File: config.mk
export PLATFORM = asap7
export DESIGN_NAME = approx_prod_accumulator
export DESIGN_NICKNAME = d
export VERILOG_FILES = /design/src/rtl/approx_prod_accumulator.sv
export SDC_FILE = /design/constraint.sdc
export NUM_CORES = 1
export LEC_CHECK = 0
export BUFFER_PORTS_ARGS = -buffer_cell BUFx2_ASAP7_75t_R
export CAP_MARGIN = 10
export CORE_UTILIZATION = 62
export CORNER = BC
export DETAILED_ROUTE_END_ITERATION = 10
export PLACE_DENSITY = 0.92
export SLEW_MARGIN = 20
export SYNTH_ARGS = -nofsm -noshare
export SYNTH_HDL_FRONTEND = slang
export SYNTH_SLANG_ARGS = --single-unit
File: constraint.sdc
# times in ps, capacitances in fF
create_clock -name clk -period 400 [get_ports clk]
set_input_delay 0 -clock clk [delete_from_list [all_inputs] [get_ports clk]]
set_output_delay 0 -clock clk [all_outputs]
set_load 0.5 [all_outputs]
File: src/rtl/approx_prod_accumulator.sv
// Packet accumulator behind the approximate multiplier: sums in_last-delimited product
// beats and hands sum/count/overflow downstream. Define ACC_SAT_EN for saturating accumulation.
module approx_prod_accumulator #(
  parameter  int PROD_W  = 16,
  parameter  int ACC_W   = 24,
  parameter  int MAX_LEN = 256,
  localparam int CNT_W   = $clog2(MAX_LEN + 1)
) (
  input  logic              clk,
  input  logic              rst_n,
  input  logic              in_valid,
  output logic              in_ready,
  input  logic [PROD_W-1:0] in_prod,
  input  logic              in_last,
  output logic              out_valid,
  input  logic              out_ready,
  output logic [ACC_W-1:0]  out_sum,
  output logic [CNT_W-1:0]  out_count,
  output logic              out_overflow
);

  typedef enum logic [1:0] {S_IDLE, S_ACC, S_HOLD} state_e;

  state_e             state_q, state_d;
  logic [ACC_W-1:0]   acc_q, acc_d;
  logic [CNT_W-1:0]   cnt_q, cnt_d;
  logic               ovf_q, ovf_d;

  logic               beat;
  logic [ACC_W:0]     sum_ext;
  logic               carry;
  logic [ACC_W-1:0]   acc_add;
  logic [CNT_W-1:0]   cnt_inc;
  logic               at_max;

  assign in_ready = (state_q != S_HOLD);
  assign beat     = in_valid & in_ready;

  always_comb begin
    sum_ext = {1'b0, acc_q} + (ACC_W+1)'(in_prod);
    carry   = sum_ext[ACC_W];
`ifdef ACC_SAT_EN
    // once clamped, any further non-zero product carries again, so acc stays pinned
    acc_add = carry ? {ACC_W{1'b1}} : sum_ext[ACC_W-1:0];
`else
    acc_add = sum_ext[ACC_W-1:0];
`endif
    cnt_inc = cnt_q + CNT_W'(1);
    at_max  = (cnt_inc == CNT_W'(MAX_LEN));
  end

  always_comb begin
    state_d = state_q;
    acc_d   = acc_q;
    cnt_d   = cnt_q;
    ovf_d   = ovf_q;
    unique case (state_q)
      S_IDLE: begin
        if (beat) begin
          acc_d   = ACC_W'(in_prod);
          cnt_d   = CNT_W'(1);
          ovf_d   = 1'b0;
          state_d = (in_last || (MAX_LEN == 1)) ? S_HOLD : S_ACC;
        end
      end
      S_ACC: begin
        if (beat) begin
          acc_d   = acc_add;
          cnt_d   = cnt_inc;
          ovf_d   = ovf_q | carry;
          // in_last and MAX_LEN on the same beat still close just once
          state_d = (in_last || at_max) ? S_HOLD : S_ACC;
        end
      end
      S_HOLD: begin
        if (out_ready) state_d = S_IDLE;
      end
      default: state_d = S_IDLE;
    endcase
  end

  always_ff @(posedge clk) begin
    if (!rst_n) begin
      state_q <= S_IDLE;
      acc_q   <= '0;
      cnt_q   <= '0;
      ovf_q   <= 1'b0;
    end else begin
      state_q <= state_d;
      acc_q   <= acc_d;
      cnt_q   <= cnt_d;
      ovf_q   <= ovf_d;
    end
  end

  always_comb begin
    out_valid    = (state_q == S_HOLD);
    out_sum      = out_valid ? acc_q : '0;
    out_count    = out_valid ? cnt_q : '0;
    out_overflow = out_valid & ovf_q;
  end

endmodule
==> report_table.html, run 1 <==
<table>
<tr><th>Metric</th><th>Value</th></tr>
<tr><th colspan="2">Yosys</th></tr>
<tr><td>Number of unique standard cell types used by synthesis</td><td>38</td></tr>
<tr><td>Synth Warn #</td><td>1</td></tr>
<tr><td>Main synth FF type</td><td>DFFHQNx1_ASAP7_75t_R</td></tr>
<tr><td>Post-synthesis sequential area ratio</td><td>0.239</td></tr>
<tr><td>Synthesized area per cell</td><td>0.119 um^2</td></tr>
<tr><td>Mapped Area</td><td>43.9 um^2</td></tr>
<tr><td>Post-synthesis cell count</td><td>370</td></tr>
<tr><td>Register bit total from synthesis</td><td>36</td></tr>
<tr><td>Ys async rst share</td><td>0</td></tr>
<tr><td>Post-synthesis net count</td><td>392</td></tr>
<tr><th colspan="2">Timing</th></tr>
<tr><td>Final min period</td><td>280 ps</td></tr>
<tr><td>Setup Viol. Count Final</td><td>0</td></tr>
<tr><td>Relative max-transition margin</td><td>0.681</td></tr>
<tr><td>Unrepaired setup endpoints after global routing</td><td>no</td></tr>
<tr><td>Clock skew</td><td>3.54 ps</td></tr>
<tr><td>Max-slew violations</td><td>0</td></tr>
<tr><td>Worst-margin pin slew</td><td>102 ps</td></tr>
<tr><td>PnR worst setup slack</td><td>120 ps</td></tr>
<tr><td>Post-route clock period utilization</td><td>0.701</td></tr>
<tr><td>Achievable frequency</td><td>3570 MHz</td></tr>
<tr><td>Sum Neg Setup Slack</td><td>0 ps</td></tr>
<tr><td>Final hold violations</td><td>0</td></tr>
<tr><th colspan="2">Route</th></tr>
<tr><td>Detail-routed net length per standard cell</td><td>1.77 um</td></tr>
<tr><td>Wire length on M4</td><td>97 um</td></tr>
<tr><td>Initial detailed-routing violation count</td><td>83</td></tr>
<tr><td>DRT antenna net count</td><td>0</td></tr>
<tr><td>Sum of routed wire length over all layers</td><td>885 um</td></tr>
<tr><td>Detailed Routing Iterations Pass 1</td><td>4</td></tr>
<tr><td>Wire length the detailed router placed on M2</td><td>309 um</td></tr>
<tr><td>DR vias</td><td>3622</td></tr>
<tr><td>Count of unresolved DRC violations after routing</td><td>0</td></tr>
<tr><td>Sum of M3 wire segment lengths after detailed routing</td><td>447 um</td></tr>
<tr><td>Routed vias/inst</td><td>7.23</td></tr>
<tr><th colspan="2">Floorplanning</th></tr>
<tr><td>Overall die height</td><td>10.4 um</td></tr>
<tr><td>Die outline width</td><td>10.4 um</td></tr>
<tr><td>Area enclosed by the die boundary</td><td>108 um^2</td></tr>
<tr><td>Number of core rows</td><td>30</td></tr>
<tr><td>Initial core utilization</td><td>0.647</td></tr>
<tr><td>I/O pin total</td><td>57</td></tr>
<tr><td>Total core area</td><td>67.8 um^2</td></tr>
<tr><th colspan="2">Place</th></tr>
<tr><td>Dpl hpwl</td><td>651 um</td></tr>
<tr><td>Worst-case setup slack after placement</td><td>120 ps</td></tr>
<tr><td>Number of buffers inserted by port buffering</td><td>56</td></tr>
<tr><td>Area after detailed placement</td><td>48.7 um^2</td></tr>
<tr><td>Global placer's final weighted congestion</td><td>0.567</td></tr>
<tr><th colspan="2">Power</th></tr>
<tr><td>Relative contribution of sequential cells to total power</td><td>0.374</td></tr>
<tr><td>Clock group share of total power</td><td>0.272</td></tr>
<tr><td>Gate power share</td><td>0.354</td></tr>
<tr><td>Power density of the placed cells</td><td>7870 nW/um^2</td></tr>
<tr><td>Peak ir drop on the vdd network</td><td>2.29 mV</td></tr>
<tr><td>Total net switching power</td><td>0.124 mW</td></tr>
<tr><td>Net switching fraction of the power</td><td>0.308</td></tr>
<tr><td>Cell-internal power</td><td>0.279 mW</td></tr>
<tr><td>Final total power</td><td>0.403 mW</td></tr>
<tr><td>Pleak</td><td>34.5 nW</td></tr>
<tr><th colspan="2">Global routing</th></tr>
<tr><td>Global-route wire length before repair</td><td>1470 um</td></tr>
<tr><td>Global routing usage summed across all routing layers</td><td>0.102</td></tr>
<tr><td>Final global-route overflow total</td><td>0</td></tr>
<tr><td>Via count of the first global-routing pass</td><td>3347</td></tr>
<tr><td>Pin count of the biggest net entering global routing</td><td>28</td></tr>
<tr><th colspan="2">Worst hold path</th></tr>
<tr><td>HP Class</td><td>in2reg</td></tr>
<tr><th colspan="2">CTS</th></tr>
<tr><td>Worst-case clock buffer depth</td><td>2</td></tr>
<tr><td>Number of clock sinks</td><td>36</td></tr>
<tr><td>Cell at the root of the clock tree</td><td>BUFx2_ASAP7_75t_R</td></tr>
<tr><td>Setup repair bufs after CTS</td><td>0</td></tr>
<tr><td>Level count of the clock H-tree</td><td>2</td></tr>
<tr><td>Gates resized, CTS repair</td><td>0</td></tr>
<tr><td>Clock edge transition at the registers on the reported setup and hold paths</td><td>26 ps</td></tr>
<tr><td>Post-CTS Hold Fix Bufs</td><td>20</td></tr>
<tr><td>Total clock buffers created by CTS</td><td>5</td></tr>
<tr><td>Clock tree from TritonCTS</td><td>done</td></tr>
<tr><td>Clock network latency to the later pin of the worst-skew pair</td><td>40 ps</td></tr>
<tr><th colspan="2">Finish</th></tr>
<tr><td>Fraction of layout instances using a drive strength above 1</td><td>0.497</td></tr>
<tr><td>Final design area excluding fillers</td><td>51.2 um^2</td></tr>
<tr><td># diodes</td><td>0</td></tr>
<tr><td>Most frequent cells in the layout</td><td>BUFx2_ASAP7_75t_R, AND2x2_ASAP7_75t_R, DFFHQNx1_ASAP7_75t_R</td></tr>
<tr><td>Final Util</td><td>0.755</td></tr>
<tr><td>Most common cell after layout, fill and taps aside</td><td>BUFx2_ASAP7_75t_R</td></tr>
<tr><td>Area Overhead vs Synth</td><td>16.6%</td></tr>
<tr><td>Nets</td><td>462</td></tr>
<tr><td>FILL cells</td><td>334</td></tr>
<tr><th colspan="2">Setup path</th></tr>
<tr><td>Arrival time of the worst setup path</td><td>314 ps</td></tr>
<tr><td>CP Class</td><td>reg2reg</td></tr>
<tr><td>Category of the worst setup path launch point</td><td>flop</td></tr>
<tr><td>Worst Setup End Kind</td><td>flop</td></tr>
<tr><td>Required arrival time at the worst endpoint</td><td>433 ps</td></tr>
<tr><td>Maximum fanout along the worst path</td><td>4</td></tr>
<tr><th colspan="2">Run</th></tr>
<tr><td>Maxcap violations</td><td>0</td></tr>
<tr><th colspan="2">Status</th></tr>
<tr><td>Result of the run</td><td>finished, final reports clean</td></tr>
</table>
## sequential cells by signal, summed over array words and instances (netlist names)
name,count
cnt_q,9
acc_q,24
state_q,2
ovf_q,1
## per-layer routing
metal | GRT usage | up-vias | part of all wire
M6 | 0 | 0 | 0
M5 | 0.0307 | 0 | 0.034
M7 | 0 | - | 0
M2 | 0.227 | 1877 | 0.35
M3 | 0.214 | 280 | 0.51
M4 | 0.0229 | 42 | 0.11
M1 | - | 1423 | -
## power groups by stage
stage	sequential, mW	clock, mW	combinational, mW
finish	0.151	0.110	0.143
floorplan	0.154	0	0.120
global route	0.151	0.114	0.147
CTS	0.151	0.109	0.142
global placement	0.156	0	0.136
detailed placement	0.156	0	0.136
## Yosys cell counts, drive strengths merged, types with 8 or more instances
master	number	share of area
XOR2	9	0.034
XNOR2	24	0.089
AO21	20	0.040
AND2	41	0.083
AO22	8	0.024
OA211	24	0.064
NOR2	24	0.048
OR2	12	0.024
AND3	32	0.064
DFFHQN	36	0.24
OR3	21	0.042
INV	31	0.032
OA21	17	0.040
BUF	15	0.027
NAND2	17	0.035
AO32	8	0.021
## metrics by stage
step                std cells  hold WS (ps)
floorplan                 370          7.01
global placement          473          21.1
detailed placement        473          21.3
CTS                       501          5.04
global route              501          4.32
finish                    501          5.71
## critical path: stages (launching register included)
cell and delay (ps):
DFFHQNx1_ASAP7_75t_R 45, INVx1_ASAP7_75t_R 14, AND2x2_ASAP7_75t_R 20, FAx1_ASAP7_75t_R 21
INVx1_ASAP7_75t_R 12, MAJx2_ASAP7_75t_R 25, AO211x2_ASAP7_75t_R 20, AO32x1_ASAP7_75t_R 30
AO22x2_ASAP7_75t_R 24, AO221x1_ASAP7_75t_R 22, XOR2x2_ASAP7_75t_R 24, OA21x2_ASAP7_75t_R 15
## cells by family after synthesis
kind of cell / count (synthesis) / synth area share
DFF: 36 / 0.239
buffers and inverters: 46 / 0.0582
and+or+nand+nor: 155 / 0.316
AOI/OAI and AO/OA: 95 / 0.248
xor gates and xnor gates: 33 / 0.123
adders and majority gates: 5 / 0.0166
## final timing paths
kind / to / slack (ps) / cells after the start / from
hold / removal: acc_q[11] / 6 / 4 / in_prod[11]
setup reg to reg: acc_q[14] / 120 / 11 / acc_q[0]
hold reg to reg: ovf_q / 39 / 1 / ovf_q
setup / recovery: acc_q[14] / 120 / 11 / acc_q[0]
## cell type report
class                      instances  area, um^2  area share
timing repair buffer              78        5.72       0.112
inverter                          31        1.39      0.0271
tap                               60        1.75      0.0342
clock buffer                       8       0.991      0.0194
sequential                        36        10.5       0.205
multi-input combinational        288        30.8       0.602
(Power assumes the default switching activity.)
==> run 2: changes to the inputs <==
--- a/config.mk
+++ b/config.mk
@@ -7,10 +7,10 @@
 export LEC_CHECK = 0
 export BUFFER_PORTS_ARGS = -buffer_cell BUFx2_ASAP7_75t_R
 export CAP_MARGIN = 10
-export CORE_UTILIZATION = 62
+export CORE_UTILIZATION = 58
 export CORNER = BC
 export DETAILED_ROUTE_END_ITERATION = 10
-export PLACE_DENSITY = 0.92
+export PLACE_DENSITY = 0.87
 export SLEW_MARGIN = 20
 export SYNTH_ARGS = -nofsm -noshare
 export SYNTH_HDL_FRONTEND = slang
==> constraint.sdc (replaced) <==
# times in ps, capacitances in fF
create_clock -name clk -period 280 [get_ports clk]
set_input_delay 0 -clock clk [delete_from_list [all_inputs] [get_ports clk]]
set_output_delay 0 -clock clk [all_outputs]
set_load 0.5 [all_outputs]
==> report_table.html, run 2 (same netlist as run 1, synthesis figures left out) <==
<table>
<tr><th>Metric</th><th>Value</th></tr>
<tr><th colspan="2">Setup path</th></tr>
<tr><td>Bufs and invs on worst path</td><td>2</td></tr>
<tr><td>Worst path max stage delay</td><td>45 ps</td></tr>
<tr><td>Required arrival time at the worst endpoint</td><td>313 ps</td></tr>
<tr><td>Worst path top cell family by delay</td><td>compound AO/OA/AOI/OAI gates</td></tr>
<tr><td>Worst setup path startpoint</td><td>acc_q[0]</td></tr>
<tr><td>Maximum fanout along the worst path</td><td>4</td></tr>
<tr><td>Cell at the slowest stage of the critical path</td><td>DFFHQNx1_ASAP7_75t_R</td></tr>
<tr><td>Flop-to-flop setup slack</td><td>7 ps</td></tr>
<tr><td>CP Class</td><td>reg2reg</td></tr>
<tr><td>Arrival time of the worst setup path</td><td>307 ps</td></tr>
<tr><td>Startpoint of the worst-slack reg-to-reg timing path</td><td>acc_q[0]</td></tr>
<tr><td>Cell seen most often among critical-path stages</td><td>INVx1_ASAP7_75t_R</td></tr>
<tr><td>Worst Setup End Kind</td><td>flop</td></tr>
<tr><td>Ordered list of cells on the worst path</td><td>INVx1, AND2x2, FAx1, INVx1, MAJx2, AO211x2, AO32x1, AO22x2, AO221x1, XOR2x2, OA21x2</td></tr>
<tr><td>Category of the worst setup path launch point</td><td>flop</td></tr>
<tr><th colspan="2">Finish</th></tr>
<tr><td>Final design area excluding fillers</td><td>51.6 um^2</td></tr>
<tr><td>Most common cell after layout, fill and taps aside</td><td>BUFx2_ASAP7_75t_R</td></tr>
<tr><td>Most frequent cells in the layout</td><td>BUFx2_ASAP7_75t_R, AND2x2_ASAP7_75t_R, DFFHQNx1_ASAP7_75t_R</td></tr>
<tr><td>Fraction of layout instances using a drive strength above 1</td><td>0.501</td></tr>
<tr><td>Biggest regs</td><td>acc_q x24, cnt_q x9, state_q x2</td></tr>
<tr><td>Number of flip-flops under the largest register name</td><td>24</td></tr>
<tr><td>Area Overhead vs Synth</td><td>17.5%</td></tr>
<tr><td>Register name with the most flops</td><td>acc_q</td></tr>
<tr><td>Cell Count, Final, Fillers Out</td><td>507</td></tr>
<tr><td># diodes</td><td>0</td></tr>
<tr><td>Nets</td><td>466</td></tr>
<tr><th colspan="2">Timing</th></tr>
<tr><td>Max-slew violations</td><td>0</td></tr>
<tr><td>Setup Viol. Count Final</td><td>0</td></tr>
<tr><td>Achievable frequency</td><td>3660 MHz</td></tr>
<tr><td>Final hold violations</td><td>0</td></tr>
<tr><td>Clock skew</td><td>3.01 ps</td></tr>
<tr><td>Final min period</td><td>273 ps</td></tr>
<tr><td>Sum Neg Setup Slack</td><td>0 ps</td></tr>
<tr><td>Final-layout worst hold slack</td><td>5.60 ps</td></tr>
<tr><td>Relative max-transition margin</td><td>0.815</td></tr>
<tr><td>Post-route clock period utilization</td><td>0.976</td></tr>
<tr><td>Worst-margin pin slew</td><td>59.0 ps</td></tr>
<tr><td>Unrepaired setup endpoints after global routing</td><td>no</td></tr>
<tr><th colspan="2">Run</th></tr>
<tr><td>Maxcap violations</td><td>0</td></tr>
<tr><th colspan="2">Route</th></tr>
<tr><td>Count of unresolved DRC violations after routing</td><td>0</td></tr>
<tr><td>Routed vias/inst</td><td>7.13</td></tr>
<tr><td>Detail-routed net length per standard cell</td><td>1.83 um</td></tr>
<tr><td>Sum of routed wire length over all layers</td><td>926 um</td></tr>
<tr><td>Detailed Routing Iterations Pass 1</td><td>4</td></tr>
<tr><td>DRT antenna net count</td><td>0</td></tr>
<tr><td>DR vias</td><td>3617</td></tr>
<tr><td>Initial detailed-routing violation count</td><td>66</td></tr>
<tr><th colspan="2">CTS</th></tr>
<tr><td>Clock tree from TritonCTS</td><td>done</td></tr>
<tr><td>Number of clock sinks</td><td>36</td></tr>
<tr><td>Cell at the root of the clock tree</td><td>BUFx2_ASAP7_75t_R</td></tr>
<tr><td>Post-CTS Hold Fix Bufs</td><td>20</td></tr>
<tr><td>Worst-case clock buffer depth</td><td>2</td></tr>
<tr><td>Setup repair bufs after CTS</td><td>0</td></tr>
<tr><td>Gates resized, CTS repair</td><td>0</td></tr>
<tr><td>Total clock buffers created by CTS</td><td>5</td></tr>
<tr><td>Clock edge transition at the registers on the reported setup and hold paths</td><td>27 ps</td></tr>
<tr><td>Level count of the clock H-tree</td><td>2</td></tr>
<tr><td>Clock network latency to the later pin of the worst-skew pair</td><td>40 ps</td></tr>
<tr><th colspan="2">Power</th></tr>
<tr><td>Pleak</td><td>34.8 nW</td></tr>
<tr><td>Peak ir drop on the vdd network</td><td>3.44 mV</td></tr>
<tr><td>Power density of the placed cells</td><td>11200 nW/um^2</td></tr>
<tr><td>Final total power</td><td>0.579 mW</td></tr>
<tr><th colspan="2">Place</th></tr>
<tr><td>Number of buffers inserted by port buffering</td><td>56</td></tr>
<tr><td>Area after detailed placement</td><td>49.1 um^2</td></tr>
<tr><td>Number of placed instances with taps included</td><td>479</td></tr>
<tr><td>Dpl hpwl</td><td>679 um</td></tr>
<tr><td>Global placer's final weighted congestion</td><td>0.552</td></tr>
<tr><th colspan="2">Global routing</th></tr>
<tr><td>Via count of the first global-routing pass</td><td>3420</td></tr>
<tr><td>Final global-route overflow total</td><td>0</td></tr>
<tr><td>Global routing usage summed across all routing layers</td><td>0.101</td></tr>
<tr><td>Pin count of the biggest net entering global routing</td><td>27</td></tr>
<tr><td>Global-route wire length before repair</td><td>1510 um</td></tr>
<tr><th colspan="2">Floorplanning</th></tr>
<tr><td>Initial core utilization</td><td>0.607</td></tr>
<tr><td>Number of core rows</td><td>31</td></tr>
<tr><td>Area enclosed by the die boundary</td><td>114 um^2</td></tr>
<tr><td>Die outline width</td><td>10.7 um</td></tr>
<tr><td>I/O pin total</td><td>57</td></tr>
<tr><td>Total core area</td><td>72.3 um^2</td></tr>
<tr><td>Overall die height</td><td>10.7 um</td></tr>
<tr><th colspan="2">Worst hold path</th></tr>
<tr><td>HP Class</td><td>in2reg</td></tr>
<tr><td>Min-Delay Startpoint</td><td>in_prod[11]</td></tr>
<tr><th colspan="2">Status</th></tr>
<tr><td>Result of the run</td><td>finished, final reports clean</td></tr>
</table>
run 2: area by class of cell:
type	instances	area [um^2]
clock buffers	8	0.991
flip-flops and latches	36	10.5
well taps	62	1.81
fillers	404	20.7
repair buffers	82	6.07
multi-input cells	288	30.8
inverters	31	1.39
run 2: power by group:
group	leakage (nW)	total (mW)	switching (mW)	internal, mW
Sequential	5.87	0.215	0.0104	0.205
Clock	0.805	0.157	0.0725	0.0846
Combinational	28.2	0.206	0.0959	0.111
run 2: stage by stage:
stage	utilization	setup slack [ps]
global route	0.713	0.188
CTS	0.713	7.61
detailed placement	0.679	5.90
global placement	0.679	8.25
floorplan	-	9.28
finish	0.713	6.80
run 2: worst paths after layout:
kind,end,cells after the start
max,acc_q[14],11
min,acc_q[11],4
max reg2reg,acc_q[14],11
min reg2reg,ovf_q,1
run 2: per-layer routing:
layer / share of wire / routed length [um] / GRT usage / up-vias
M3: 0.49 / 457 / 0.208 / 246
M5: 0.041 / 38 / 0.0341 / 2
M7: 0 / 0 / 0 / -
M1: - / - / - / 1431
M6: 0 / 0 / 0 / 0
M4: 0.11 / 103 / 0.0274 / 44
M2: 0.35 / 327 / 0.221 / 1894
run 2: tightest hold or removal path: cells and delay by family:
family          cells  cell delay, ps
compound gates      2              32
buf+inv             1              14
simple gates        1              13
